$ cat config.mk
export PLATFORM = asap7
export DESIGN_NAME = mips_ex_datapath_core
export DESIGN_NICKNAME = d
export VERILOG_FILES = /design/src/rtl/mips_ex_datapath_core.sv
export SDC_FILE = /design/constraint.sdc
export NUM_CORES = 1
export LEC_CHECK = 0
export ABC_CLOCK_PERIOD_IN_PS = 570
export BUFFER_PORTS_ARGS = -buffer_cell BUFx2_ASAP7_75t_R
export CAP_MARGIN = 20
export CORE_ASPECT_RATIO = 0.9
export CORE_MARGIN = 1.2
export CORE_UTILIZATION = 50
export CORNER = BC
export DETAILED_ROUTE_END_ITERATION = 8
export GPL_TIMING_DRIVEN = 0
export HOLD_SLACK_MARGIN = 3.0
export PLACE_DENSITY = 0.73
export SETUP_SLACK_MARGIN = 5.0
export SYNTH_ARGS = -nofsm -noshare
export SYNTH_HDL_FRONTEND = slang
export SYNTH_SLANG_ARGS = --single-unit
$ cat constraint.sdc
# times in ps, capacitances in fF
create_clock -name clk -period 570 [get_ports clk]
set_clock_uncertainty 20 [all_clocks]
set_input_delay 57 -clock clk [delete_from_list [all_inputs] [get_ports clk]]
set_output_delay 57 -clock clk [all_outputs]
set_load 0.5 [all_outputs]
$ cat src/rtl/mips_ex_datapath_core.sv
// MIPS ID decoder, EX-stage ALU and EX/ME pipeline register.
// Decoder and ALU are combinational; the EX/ME register has a synchronous active-low reset.
module mips_ex_datapath_core (
    input  logic        clk,
    input  logic        rst,
    input  logic [5:0]  op,
    input  logic [5:0]  funct,
    output logic [3:0]  ctrl_alu,
    output logic        ctrl_reg_dst,
    output logic [1:0]  ctrl_src_a,
    output logic [1:0]  ctrl_src_b,
    output logic        ctrl_mem2reg,
    output logic        ctrl_ext,
    output logic        ctrl_reg_wr,
    output logic        ctrl_mem_wr,
    output logic [1:0]  ctrl_branch,
    output logic        ctrl_jump,
    input  logic [3:0]  ex_alu_op,
    input  logic [31:0] ex_in_a,
    input  logic [31:0] ex_in_b,
    input  logic [31:0] ex_store_data,
    input  logic [4:0]  ex_dst,
    input  logic        ex_mem2reg,
    input  logic        ex_mem_wr,
    input  logic        ex_reg_wr,
    output logic [31:0] alu_out,
    output logic [31:0] me_alu_out,
    output logic [31:0] me_store_data,
    output logic [4:0]  me_dst,
    output logic        me_mem2reg,
    output logic        me_mem_wr,
    output logic        me_reg_wr
);

    localparam logic [3:0] ALU_ADD  = 4'd0;
    localparam logic [3:0] ALU_SUB  = 4'd1;
    localparam logic [3:0] ALU_AND  = 4'd2;
    localparam logic [3:0] ALU_OR   = 4'd3;
    localparam logic [3:0] ALU_XOR  = 4'd4;
    localparam logic [3:0] ALU_NOR  = 4'd5;
    localparam logic [3:0] ALU_SLT  = 4'd6;
    localparam logic [3:0] ALU_SLTU = 4'd7;
    localparam logic [3:0] ALU_SLL  = 4'd8;
    localparam logic [3:0] ALU_SRL  = 4'd9;
    localparam logic [3:0] ALU_SRA  = 4'd10;

    localparam logic [1:0] SRC_A_RS    = 2'd0;
    localparam logic [1:0] SRC_A_16    = 2'd1;
    localparam logic [1:0] SRC_A_SHAMT = 2'd2;
    localparam logic [1:0] SRC_B_IMM   = 2'd1;

    logic [4:0] shamt;

    always_comb begin
        ctrl_alu     = ALU_ADD;
        ctrl_reg_dst = 1'b0;
        ctrl_src_a   = SRC_A_RS;
        ctrl_src_b   = 2'd0;
        ctrl_mem2reg = 1'b0;
        ctrl_ext     = 1'b0;
        ctrl_reg_wr  = 1'b0;
        ctrl_mem_wr  = 1'b0;
        ctrl_branch  = 2'b00;
        ctrl_jump    = 1'b0;
        case (op)
            6'h00: begin
                ctrl_reg_dst = 1'b1;
                ctrl_reg_wr  = 1'b1;
                case (funct)
                    6'h20, 6'h21: ctrl_alu = ALU_ADD;
                    6'h22, 6'h23: ctrl_alu = ALU_SUB;
                    6'h24: ctrl_alu = ALU_AND;
                    6'h25: ctrl_alu = ALU_OR;
                    6'h26: ctrl_alu = ALU_XOR;
                    6'h27: ctrl_alu = ALU_NOR;
                    6'h2A: ctrl_alu = ALU_SLT;
                    6'h2B: ctrl_alu = ALU_SLTU;
                    6'h00: begin ctrl_alu = ALU_SLL; ctrl_src_a = SRC_A_SHAMT; end
                    6'h02: begin ctrl_alu = ALU_SRL; ctrl_src_a = SRC_A_SHAMT; end
                    6'h03: begin ctrl_alu = ALU_SRA; ctrl_src_a = SRC_A_SHAMT; end
                    6'h04: ctrl_alu = ALU_SLL;
                    6'h06: ctrl_alu = ALU_SRL;
                    6'h07: ctrl_alu = ALU_SRA;
                    // Unknown funct decodes as a nop.
                    default: begin
                        ctrl_reg_dst = 1'b0;
                        ctrl_reg_wr  = 1'b0;
                    end
                endcase
            end
            6'h08, 6'h09: begin
                ctrl_alu = ALU_ADD; ctrl_src_b = SRC_B_IMM;
                ctrl_ext = 1'b1;    ctrl_reg_wr = 1'b1;
            end
            6'h0A, 6'h0B: begin
                ctrl_alu = (op == 6'h0A) ? ALU_SLT : ALU_SLTU;
                ctrl_src_b = SRC_B_IMM;
                ctrl_ext = 1'b1;    ctrl_reg_wr = 1'b1;
            end
            6'h0C: begin
                ctrl_alu = ALU_AND; ctrl_src_b = SRC_B_IMM; ctrl_reg_wr = 1'b1;
            end
            6'h0D: begin
                ctrl_alu = ALU_OR;  ctrl_src_b = SRC_B_IMM; ctrl_reg_wr = 1'b1;
            end
            6'h0E: begin
                ctrl_alu = ALU_XOR; ctrl_src_b = SRC_B_IMM; ctrl_reg_wr = 1'b1;
            end
            6'h0F: begin
                ctrl_alu = ALU_SLL; ctrl_src_a = SRC_A_16;
                ctrl_src_b = SRC_B_IMM; ctrl_reg_wr = 1'b1;
            end
            6'h23: begin
                ctrl_alu = ALU_ADD; ctrl_src_b = SRC_B_IMM; ctrl_ext = 1'b1;
                ctrl_mem2reg = 1'b1; ctrl_reg_wr = 1'b1;
            end
            6'h2B: begin
                ctrl_alu = ALU_ADD; ctrl_src_b = SRC_B_IMM; ctrl_ext = 1'b1;
                ctrl_mem_wr = 1'b1;
            end
            6'h04: begin
                ctrl_alu = ALU_SUB; ctrl_ext = 1'b1; ctrl_branch = 2'b01;
            end
            6'h05: begin
                ctrl_alu = ALU_SUB; ctrl_ext = 1'b1; ctrl_branch = 2'b10;
            end
            6'h02: ctrl_jump = 1'b1;
            default: ;
        endcase
    end

    assign shamt = ex_in_a[4:0];

    always_comb begin
        alu_out = 32'd0;
        case (ex_alu_op)
            ALU_ADD:  alu_out = ex_in_a + ex_in_b;
            ALU_SUB:  alu_out = ex_in_a - ex_in_b;
            ALU_AND:  alu_out = ex_in_a & ex_in_b;
            ALU_OR:   alu_out = ex_in_a | ex_in_b;
            ALU_XOR:  alu_out = ex_in_a ^ ex_in_b;
            ALU_NOR:  alu_out = ~(ex_in_a | ex_in_b);
            ALU_SLT:  alu_out = {31'd0, $signed(ex_in_a) < $signed(ex_in_b)};
            ALU_SLTU: alu_out = {31'd0, ex_in_a < ex_in_b};
            ALU_SLL:  alu_out = ex_in_b << shamt;
            ALU_SRL:  alu_out = ex_in_b >> shamt;
            ALU_SRA:  alu_out = $unsigned($signed(ex_in_b) >>> shamt);
            default:  alu_out = 32'd0;
        endcase
    end

    always_ff @(posedge clk) begin
        if (!rst) begin
            me_alu_out    <= 32'd0;
            me_store_data <= 32'd0;
            me_dst        <= 5'd0;
            me_mem2reg    <= 1'b0;
            me_mem_wr     <= 1'b0;
            me_reg_wr     <= 1'b0;
        end else begin
            me_alu_out    <= alu_out;
            me_store_data <= ex_store_data;
            me_dst        <= ex_dst;
            me_mem2reg    <= ex_mem2reg;
            me_mem_wr     <= ex_mem_wr;
            me_reg_wr     <= ex_reg_wr;
        end
    end

endmodule

==> key figures, run 1 <==
Run status
  – Status: finished, final reports clean

Place
  – PortBufs: 195
  – Dpl hpwl: approximately 6200 um
  – Final GP Congestion: around 0.74
  – Setup WS pre-CTS: 19.9 ps

Logic synthesis
  – Syn_nets: 1982
  – Synth cell types: 51
  – #FFs+latches synth: 72
  – Syn Inst Count: 1857
  – Register area share after synthesis: 10.4%
  – Syn_area_per_cell: between 0.1 and 0.15 um2
  – Mapped cell area: 201 um2
  – YS warnings: 1

Drt
  – WL/cell: 3.39 um
  – Detailed-route via count: 20900
  – DRT Wirelength: 7620 um
  – First-pass DRT Iterations: 4
  – # DRC: 0
  – First DRT Iteration DRCs: 744
  – Antenna-violating nets left: 0
  – Via/cell ratio: 9.28

STA
  – Slew Limit Headroom: approximately three quarters
  – Final Hold Viols: 0
  – Slew Limit Fails: 0
  – Sum Neg Setup Slack: 0 ps
  – Peak Freq: around 1800 MHz
  – Worst-Margin Slew: 82.2 ps
  – Setup ws final: 17.1 ps
  – Unrepaired setup endpoints after global routing: no
  – Final Critical Period: 553 ps
  – Hold slack final: 7.64 ps
  – Final setup viols: 0
  – Final critical-path share of the clock period: 97.0%

Global routing
  – GRT Util Overall: 17.1%
  – Grt total ovfl: 0
  – Vias in the first global route: 17500
  – First-pass GRT wire length: 10700 um
  – Largest net degree at the start of global routing: 16

Layout
  – Util after Layout: 57.4%
  – Fraction of layout cells with a size suffix above 1: a little over half
  – Layout area overhead: 11.8%
  – Post-layout nets: around 2200
  – Diode count: 0
  – Fill cells: about 2100

CTS
  – CTS tree: done
  – # H-tree levels: 3
  – Clock Pin Slew Worst Setup and Hold Paths: 21 ps
  – Root buf cell: BUFx4
  – Clk buf depth: 2
  – Clock sinks: 72
  – CTS Buf Count: 9
  – Post-CTS resize count: 0

Floorplan
  – Core area: 392 um2
  – Die H: 21.4 um
  – Die Wd: 23.6 um
  – # rows: slightly below 70
  – Die area: 505 um2
  – Initial Util: between 50% and 60%
  – Top Ports: 242

Setup path
  – Largest fanout on the critical path: 10
  – CP endpoint kind: output pin
  – Worst path max stage delay: 33 ps
  – Worst Setup Start Kind: input pin
  – CP bufs+invs: 3
  – Worst EP required: about 490 ps
  – Crit Path Category: input pin to output pin
  – Worst path cell trace: BUFx2, BUFx6f, NOR2x1, AOI21x1, OA31x2, OA211x2, AO211x2, AOI221x1, OA21x2, MAJx2, MAJx2, FAx1, NAND2x1, AND5x1, OA221x2, OA211x2, NAND2x2, BUFx2
  – Slowest stage cell, crit path: NOR2x1
  – Largest delay contributor family on the critical path: compound AO/OA/AOI/OAI gates
  – Critical path data arrival time: 476 ps

Hold path
  – Hold WC Path Type: input pin to flip-flop

Pwr
  – Power Total: roughly 0.98 mW
  – Leakage: 150 nW
  – Maximum vdd drop: 3.17 mV
  – Pwr Density: 4370 mW/mm2

Flow run
  – # Max-Cap Violations: 0
## area by class of cell
class	instances	area [um2]	area share, %
timing repair buffer	237	17.3	7.69
multi-input combinational	1450	160	71.0
clock inverter	6	1.11	0.492
sequential	72	21.0	9.33
clock buffer	10	1.36	0.602
tie	1	0.0437	0.0194
buffer	161	12.8	5.69
inverter	173	7.64	3.39
tap	138	4.02	1.79
## kinds of logic after synthesis
kind of cell / synth area share, %
adders and majority gates: 4.08
DFF: 10.4
AOI/OAI and AO/OA: 39.1
and+or+nand+nor: 28.2
xor gates and xnor gates: 8.07
other: 0.0217
buffers and inverters: 10.2
## cells in the final DEF (no fill, tap or decap), types with 10 or more instances in the layout
master / instances
AND3x1: 42
AOI21x1: 40
OR4x1: 31
NOR2x1: 69
OA21x2: 103
OR2x2: 39
AND2x2: 191
INVx1: 168
OR3x1: 75
XOR2x2: 45
NAND2x1: 129
AO221x1: 45
OAI21x1: 47
OA31x2: 10
AOI211x1: 22
OA211x2: 139
DFFHQNx1: 72
BUFx2: 364
XNOR2x2: 52
OA22x2: 12
MAJx2: 58
AND4x1: 17
AO32x1: 33
BUFx3: 22
AO21x1: 157
## final timing paths
kind,startpoint,slack (ps),to,cells past startpoint
max,ex_in_a[1],17,alu_out[31],18
min,ex_store_data[30],8,me_store_data[30],3
## power breakdown
| group | internal, mW | switching (mW) | total, mW |
|---|---|---|---|
| combinational | 0.299 | 0.320 | 0.619 |
| sequential | 0.204 | 0.00378 | 0.207 |
| clock | 0.0710 | 0.0865 | 0.158 |
## metrics by stage
step / cells / cell area [um2]
after global placement: 2190 / 220
final: 2248 / 225
after global routing: 2248 / 225
after CTS: 2246 / 225
after detailed placement: 2190 / 220
after floorplan: 1857 / 201
## synth_stat cells, drive strengths merged
cell	n	share of area, %
AND2	194	8.5
AND3	42	1.8
AND4	17	0.86
AND5	8	0.46
AO21	158	6.9
AO211	9	1.0
AO22	9	0.59
AO221	46	3.3
AO222	3	0.26
AO31	4	0.46
AO32	33	1.9
AOI21	40	2.3
AOI211	22	1.9
AOI22	3	0.22
AOI221	4	0.41
BUF	161	6.4
DFFHQN	72	10
FA	3	0.30
INV	173	3.8
MAJ	58	3.8
NAND2	130	5.7
NAND3	4	0.32
NOR2	69	3.0
NOR3	5	0.40
OA21	103	5.2
OA211	139	8.1
OA22	12	0.87
OA221	3	0.35
OA222	4	0.35
OA31	10	1.1
OA33	7	0.51
OAI21	47	2.7
OAI22	8	0.58
OR2	39	1.7
OR3	75	3.3
OR4	31	1.6
OR5	10	0.59
TIELO	1	0.022
XNOR2	55	4.4
XOR2	46	3.7
## flip-flops by register name, indices dropped and copies added, names as in the netlist
name and flops:
me_alu_out 32, me_dst 5, me_mem2reg 1, me_mem_wr 1
me_reg_wr 1, me_store_data 32
## what timing repair did
action	4_1_cts	5_1_grt
setup endpoints to repair	0	1
endpoints found under the hold margin	40	0
hold buffers	40	0
setup buffers	0	2
## per-layer routing
layer	GRT usage [%]	wire length, um	vias up
M7	0	0	-
M6	0.466	71	0
M5	3.90	350	52
M4	9.42	1580	398
M3	32.6	3330	2508
M2	37.4	2290	10800
M1	-	-	7151
Power figures use the tool's default switching activity.
==> run 2: changes to the inputs <==
--- a/config.mk
+++ b/config.mk
@@ -5,6 +5,7 @@
 export SDC_FILE = /design/constraint.sdc
 export NUM_CORES = 1
 export LEC_CHECK = 0
+export ABC_AREA = 1
 export ABC_CLOCK_PERIOD_IN_PS = 570
 export BUFFER_PORTS_ARGS = -buffer_cell BUFx2_ASAP7_75t_R
 export CAP_MARGIN = 20
@@ -20,3 +21,4 @@
 export SYNTH_ARGS = -nofsm -noshare
 export SYNTH_HDL_FRONTEND = slang
 export SYNTH_SLANG_ARGS = --single-unit
+export TNS_END_PERCENT = 20
==> run 2 against run 1 <==
Critical path depth decreased by 2; clock-buffer cell count increased by 1; combinational power decreased by 2%; final cell count increased by 13%; fmax increased by 17%; core utilization decreased by 0.067 points; hold slack improved by 3.3 ps; synthesized cell count increased by 15%; total power increased by 5.0%.
==> key figures, run 2 <==
Run status
  – Status: finished, final reports clean

STA
  – Final critical-path share of the clock period: 82.7%
  – Slew Limit Fails: 0
  – Hold slack final: between 10 and 15 ps
  – Peak Freq: 2120 MHz
  – Slew Limit Headroom: 76.3%
  – Sum Neg Setup Slack: 0 ps
  – Worst-Margin Slew: 76.0 ps
  – Setup ws final: between 90 and 100 ps
  – Final Critical Period: 472 ps
  – Final Hold Viols: 0
  – Unrepaired setup endpoints after global routing: no
  – Final setup viols: 0

Drt
  – DR WL M4: ~1400 um
  – DRT Wirelength: between 7000 and 8000 um
  – Antenna-violating nets left: 0
  – Detailed-route via count: 20400
  – Via/cell ratio: between 8 and 9
  – First-pass DRT Iterations: 5
  – M2 WL: 2410 um
  – WL/cell: 2.85 um
  – First DRT Iteration DRCs: 351
  – M3 Routed Length: 3240 um
  – # DRC: 0

Global routing
  – GRT Util Overall: 15.6%
  – Grt total ovfl: 0
  – First-pass GRT wire length: 10400 um
  – Vias in the first global route: ~18000
  – Largest net degree at the start of global routing: 16

Layout
  – Top flop regs: me_alu_out: 32 flops, me_store_data: 32 flops, me_dst: 5 flops
  – Fill cells: between 2000 and 2500
  – Commonest non-fill, non-tap cell in the layout: NAND2x1
  – Fraction of layout cells with a size suffix above 1: 29.2%
  – Layout area overhead: 11.8%
  – Design Area, Final: 245 um2
  – Diode count: 0
  – Most frequent cells in the layout: NAND2x1 (377), BUFx2 (305), AOI21x1 (267)
  – Post-layout nets: about 2500

Logic synthesis
  – Post-synth top area share: between 10% and 20%
  – Largest family of logic cells by synthesized area: simple AND/OR/NAND/NOR gates
  – Simple-gate area share of the yosys netlist: between 30% and 40%
  – Mapped cell area: 219 um2
  – Syn_area_per_cell: 0.102 um2
  – Synth cell types: 45
  – Yosys top cell by area: NAND2x1
  – Syn_nets: 2267
  – #FFs+latches synth: just over 70
  – Most instantiated library cell after synthesis: NAND2x1
  – Commonest cells post-synth: NAND2x1 (377), AOI21x1 (267), INVx1 (257)
  – Largest cells by area after synthesis: NAND2x1 (15%), AOI21x1 (14%), OAI21x1 (12%)
  – Xor/xnor share of the synthesized area: 3.89%
  – Compound-Gate Fraction of Synth Area: 37.5%
  – Post-synth ARST share: 0%
  – Adder-cell share of the synthesized area: 0.699%
  – Register area share after synthesis: under 10%
  – YS warnings: 1
  – Main flop type after synthesis: DFFHQNx1
  – Syn Inst Count: 2142

Pwr
  – Leakage: 156 nW
  – Maximum vdd drop: 3.56 mV
  – Pwr Density: 4220 mW/mm2

Floorplan
  – Top Ports: between 200 and 250
  – Initial Util: 51.2%
  – Die area: approximately 540 um2
  – Die H: 22.3 um
  – Core area: 427 um2
  – # rows: 72
  – Die Wd: 24.5 um

Place
  – PortBufs: roughly 210
  – Placed standard-cell area: 238 um2
  – Setup WS pre-CTS: 105 ps
  – Final GP Congestion: slightly below 0.7
  – Dpl hpwl: 6280 um

CTS
  – Root buf cell: BUFx8
  – CTS Buf Count: 9
  – Clock Pin Slew Worst Setup and Hold Paths: 17 ps
  – # H-tree levels: 3
  – Post-CTS resize count: 0
  – CTS tree: done
  – Clk buf depth: 2
  – Clock sinks: 72

Setup path
  – Largest fanout on the critical path: 10
  – Worst Setup Start Kind: input pin
  – Worst EP required: 493 ps
  – CP endpoint kind: output pin
  – Crit Path Category: input pin to output pin
  – Critical path data arrival time: roughly 390 ps
  – Crit path from: ex_in_a[22]

Hold path
  – Hold worst-path end: me_store_data[12]
  – Hold_sp: ex_store_data[12]
  – Hold path cells: 3
  – Hold WC Path Type: input pin to flip-flop

Flow run
  – # Max-Cap Violations: 0
==> run 2: cell types whose count changed in the layout (fill, tap and decap cells not counted), moves of 51 or more <==
cell,previous run,this run
MAJx2,58,7
AND2x2,191,109
OR3x1,75,7
NOR2x1,69,232
AOI21x1,40,267
OA21x2,103,45
NAND2x1,129,377
INVx1,168,257
BUFx2,364,305
OAI21x1,47,230
OA211x2,139,9
==> run 2: stage by stage <==
stage                     utilization, %  power [mW]  instances
after floorplan                        -       0.688       2142
after global placement              55.8       0.800       2494
after detailed placement            55.8       0.805       2494
after CTS                           57.3        1.03       2550
after global routing                57.3        1.06       2550
final                               57.3        1.03       2550
==> run 2: cell families (layout without fill, tap and decap cells) <==
group | count (synthesis) | count (layout)
other cells | 1 | 1
compound gates | 724 | 724
fa+ha+maj | 10 | 10
xor+xnor | 53 | 53
flops | 72 | 72
simple gates | 885 | 885
buf+inv | 397 | 661
==> run 2: metal layers <==
metal  vias up  GRT usage [%]  share of wire [%]
M7           -              0                  0
M6           0              0              0.041
M5           4           2.64                2.7
M4         227           7.47                 20
M3        1988           29.3                 45
M2       10700           36.5                 33
M1        7469              -                  -
==> run 2: how the worst max path moves through the flow <==
stage / end / slack (ps) / cells after the start
2_1_floorplan: alu_out[31] / 164 / 15
5_1_grt: alu_out[0] / 92 / 16
4_1_cts: alu_out[0] / 105 / 16
3_3_place_gp: alu_out[0] / 106 / 16
6_report: alu_out[0] / 98 / 16
3_5_place_dp: alu_out[0] / 105 / 16
==> run 2: timing repair <==
action                    CTS  global route
hold endpoints to repair   40             0
hold buffers               40             0
setup buffers               0             0
==> run 2: report_power, final <==
group / switching [mW] / internal [mW] / total (mW)
registers: 0.00366 / 0.204 / 0.208
clock network: 0.0923 / 0.126 / 0.218
logic: 0.389 / 0.217 / 0.607
==> run 2: worst max-delay path: stages <==
cell and delay (ps):
BUFx2 17, XNOR2x2 44, NAND2x1 28, NOR2x1 20, AND2x2 24, NAND2x1 10, AOI21x1 14, NOR2x1 15
OA21x2 22, FAx1 19, OR5x1 35, OA211x2 27, NAND2x1 11, AOI21x1 14, NAND2x2 12, BUFx2 15
==> run 2: area by class of cell <==
class,count,area (um2),area share (%)
Clock buffer,11,2.45,1.00
Multi-Input combinational cell,1672,176,71.7
Inverter,295,13.6,5.57
Tap cell,144,4.20,1.71
Tie cell,1,0.0437,0.0179
Sequential cell,72,21.0,8.57
Buffer,102,8.73,3.57
Timing Repair Buffer,248,18.1,7.38
Clock inverter,5,1.21,0.494
==> run 3: changes to the inputs <==
--- a/config.mk
+++ b/config.mk
@@ -6,7 +6,7 @@
 export NUM_CORES = 1
 export LEC_CHECK = 0
 export ABC_AREA = 1
-export ABC_CLOCK_PERIOD_IN_PS = 570
+export ABC_CLOCK_PERIOD_IN_PS = 425
 export BUFFER_PORTS_ARGS = -buffer_cell BUFx2_ASAP7_75t_R
 export CAP_MARGIN = 20
 export CORE_ASPECT_RATIO = 0.9
@@ -16,7 +16,7 @@
 export DETAILED_ROUTE_END_ITERATION = 8
 export GPL_TIMING_DRIVEN = 0
 export HOLD_SLACK_MARGIN = 3.0
-export PLACE_DENSITY = 0.73
+export PLACE_DENSITY = 0.75
 export SETUP_SLACK_MARGIN = 5.0
 export SYNTH_ARGS = -nofsm -noshare
 export SYNTH_HDL_FRONTEND = slang
==> constraint.sdc (replaced) <==
# times in ps, capacitances in fF
create_clock -name clk -period 425 [get_ports clk]
set_clock_uncertainty 20 [all_clocks]
set_input_delay 42.5 -clock clk [delete_from_list [all_inputs] [get_ports clk]]
set_output_delay 42.5 -clock clk [all_outputs]
set_load 0.5 [all_outputs]
==> run 3 against run 2 <==
Final cell count up 3.4%; total power is 41% higher; critical path depth increased by 1; clock power rose by 49%; sequential cell count unchanged; core utilization is 1.7 points higher; hold slack improved by 0.53 ps; combinational power grew 41%.
==> key figures, run 3 (same netlist as run 2, synthesis figures left out) <==
CTS
  – Clk buf depth: 2
  – Clock sinks: 72
  – # H-tree levels: 3
  – Root buf cell: BUFx8
  – CTS Buf Count: 9
  – CTS tree: done
  – Clock Pin Slew Worst Setup and Hold Paths: roughly 15 ps

STA
  – Slew Limit Fails: 0
  – Worst-Margin Slew: about 76 ps
  – Unrepaired setup endpoints after global routing: no
  – Setup ws final: 10.4 ps
  – Final critical-path share of the clock period: 97.6%
  – Peak Freq: 2410 MHz
  – Final Hold Viols: 0
  – Final Critical Period: just over 400 ps
  – Slew Limit Headroom: ~76%
  – Final setup viols: 0

Layout
  – Design Area, Final: 252 um2
  – Final non-filler cell total: 2637
  – Fill cells: roughly 2300
  – Top flop regs: me_alu_out: 32 flops, me_store_data: 32 flops, me_dst: 5 flops
  – Fraction of layout cells with a size suffix above 1: around a third
  – Most frequent cells in the layout: NAND2x1 (369), BUFx2 (344), AOI21x1 (267)
  – Commonest non-fill, non-tap cell in the layout: NAND2x1
  – Post-layout nets: 2613
  – Diode count: 0
  – Layout area overhead: 15.2%

Drt
  – Antenna-violating nets left: 0
  – DRT Wirelength: 7400 um
  – First-pass DRT Iterations: 4
  – Via/cell ratio: 7.95
  – WL/cell: 2.81 um
  – First DRT Iteration DRCs: 374
  – Detailed-route via count: 21000
  – # DRC: 0

Place
  – Cells after DPL: 2494
  – Dpl hpwl: 6250 um
  – Final GP Congestion: just over 0.7
  – Setup WS pre-CTS: -11.6 ps
  – PortBufs: around 210
  – Placed standard-cell area: around 240 um2

Floorplan
  – Die H: between 20 and 25 um
  – Core area: 427 um2
  – Die Wd: about 24 um
  – Initial Util: 51.2%
  – # rows: around 70
  – Top Ports: 242
  – Die area: 544 um2

Setup path
  – CP endpoint kind: output pin
  – Crit Path Category: input pin to output pin
  – Crit path from: ex_in_a[1]
  – Largest fanout on the critical path: 5
  – Worst Setup Start Kind: input pin
  – Critical path data arrival time: ~350 ps
  – Worst EP required: between 300 and 400 ps

Global routing
  – M3 Use GR: 30.6%
  – Grt total ovfl: 0
  – Largest net degree at the start of global routing: 14
  – Gr busiest metal: M2
  – Vias in the first global route: 18400
  – First-pass GRT wire length: 10600 um
  – GRT Util Overall: roughly 16%
  – M2 Resource Use GR: a little over a third
  – M4 Track Usage GR: 7.73%

Hold path
  – Hold_sp: ex_store_data[24]
  – Hold WC Path Type: input pin to flip-flop

Pwr
  – Pwr Density: 5780 mW/mm2
  – Maximum vdd drop: 6.26 mV
  – Leakage: roughly 160 nW
  – Power Total: ~1.5 mW

Flow run
  – # Max-Cap Violations: 0

Run status
  – Status: finished, final reports clean
run 3: cell count changes in the layout (fill, tap and decap cells not counted), sizes merged:
cell | previous run | this run
BUF | 361 | 451
CKINVDC | 3 | 0
run 3: path summary, 6_finish.rpt:
check / to / slack, ps / cells after the start
setup / recovery: alu_out[0] / 10 / 17
hold / removal: me_store_data[24] / 11 / 4
run 3: worst max-delay path, cell delays in order:
cell and delay, ps:
BUFx3 15, BUFx6f 16, XOR2x2 26, NOR2x1 9, OAI21x1 15, OAI21x1 17, NAND2x2 16, AOI21x1 16
NOR2x1 14, OA21x2 21, FAx1 20, OR5x1 34, OA211x2 27, NAND2x1 12, AOI21x1 15, NAND2x2 14
BUFx2 15
run 3: what timing repair did:
item	4_1_cts	5_1_grt
endpoints found under the hold margin	41	0
setup buffers	20	27
gates resized for setup	8	6
pin swaps	18	21
setup endpoints to repair	2	2
hold buffers	81	0
run 3: stage by stage:
step / hold slack (ps) / setup TNS, ps / utilization, %
after floorplan: 23.6 / 0 / -
after global placement: 36.3 / -10.4 / 55.8
after detailed placement: 36.3 / -12.0 / 55.8
after CTS: 9.19 / 0 / 58.5
after global routing: 11.5 / 0 / 59.1
final: 11.4 / 0 / 59.1
run 3: cell type report:
class	instances	area [um2]	share of cell area, %
inverters	295	13.6	5.41
flip-flops and latches	72	21.0	8.32
well taps	144	4.20	1.66
clock buffers	14	3.19	1.27
clock inverters	2	0.219	0.0867
plain buffers	101	8.73	3.46
multi-input cells	1672	176	69.8
repair buffers	336	25.2	9.99
tie cells	1	0.0437	0.0173
run 3: layer usage:
layer / wire length, um / share of wire (%) / vias to the layer above
M7: 0 / 0 / -
M6: 11 / 0.15 / 0
M5: 236 / 3.2 / 8
M4: 1440 / 19 / 233
M3: 3380 / 46 / 2081
M2: 2340 / 32 / 11000
M1: - / - / 7642
run 3: report_power, final:
part	switching, mW	total, mW	leakage (nW)	internal [mW]
Sequential	0.00526	0.279	11.6	0.274
Clock	0.112	0.324	3.19	0.212
Combinational	0.534	0.854	147	0.319
Total	0.651	1.46	162	0.805
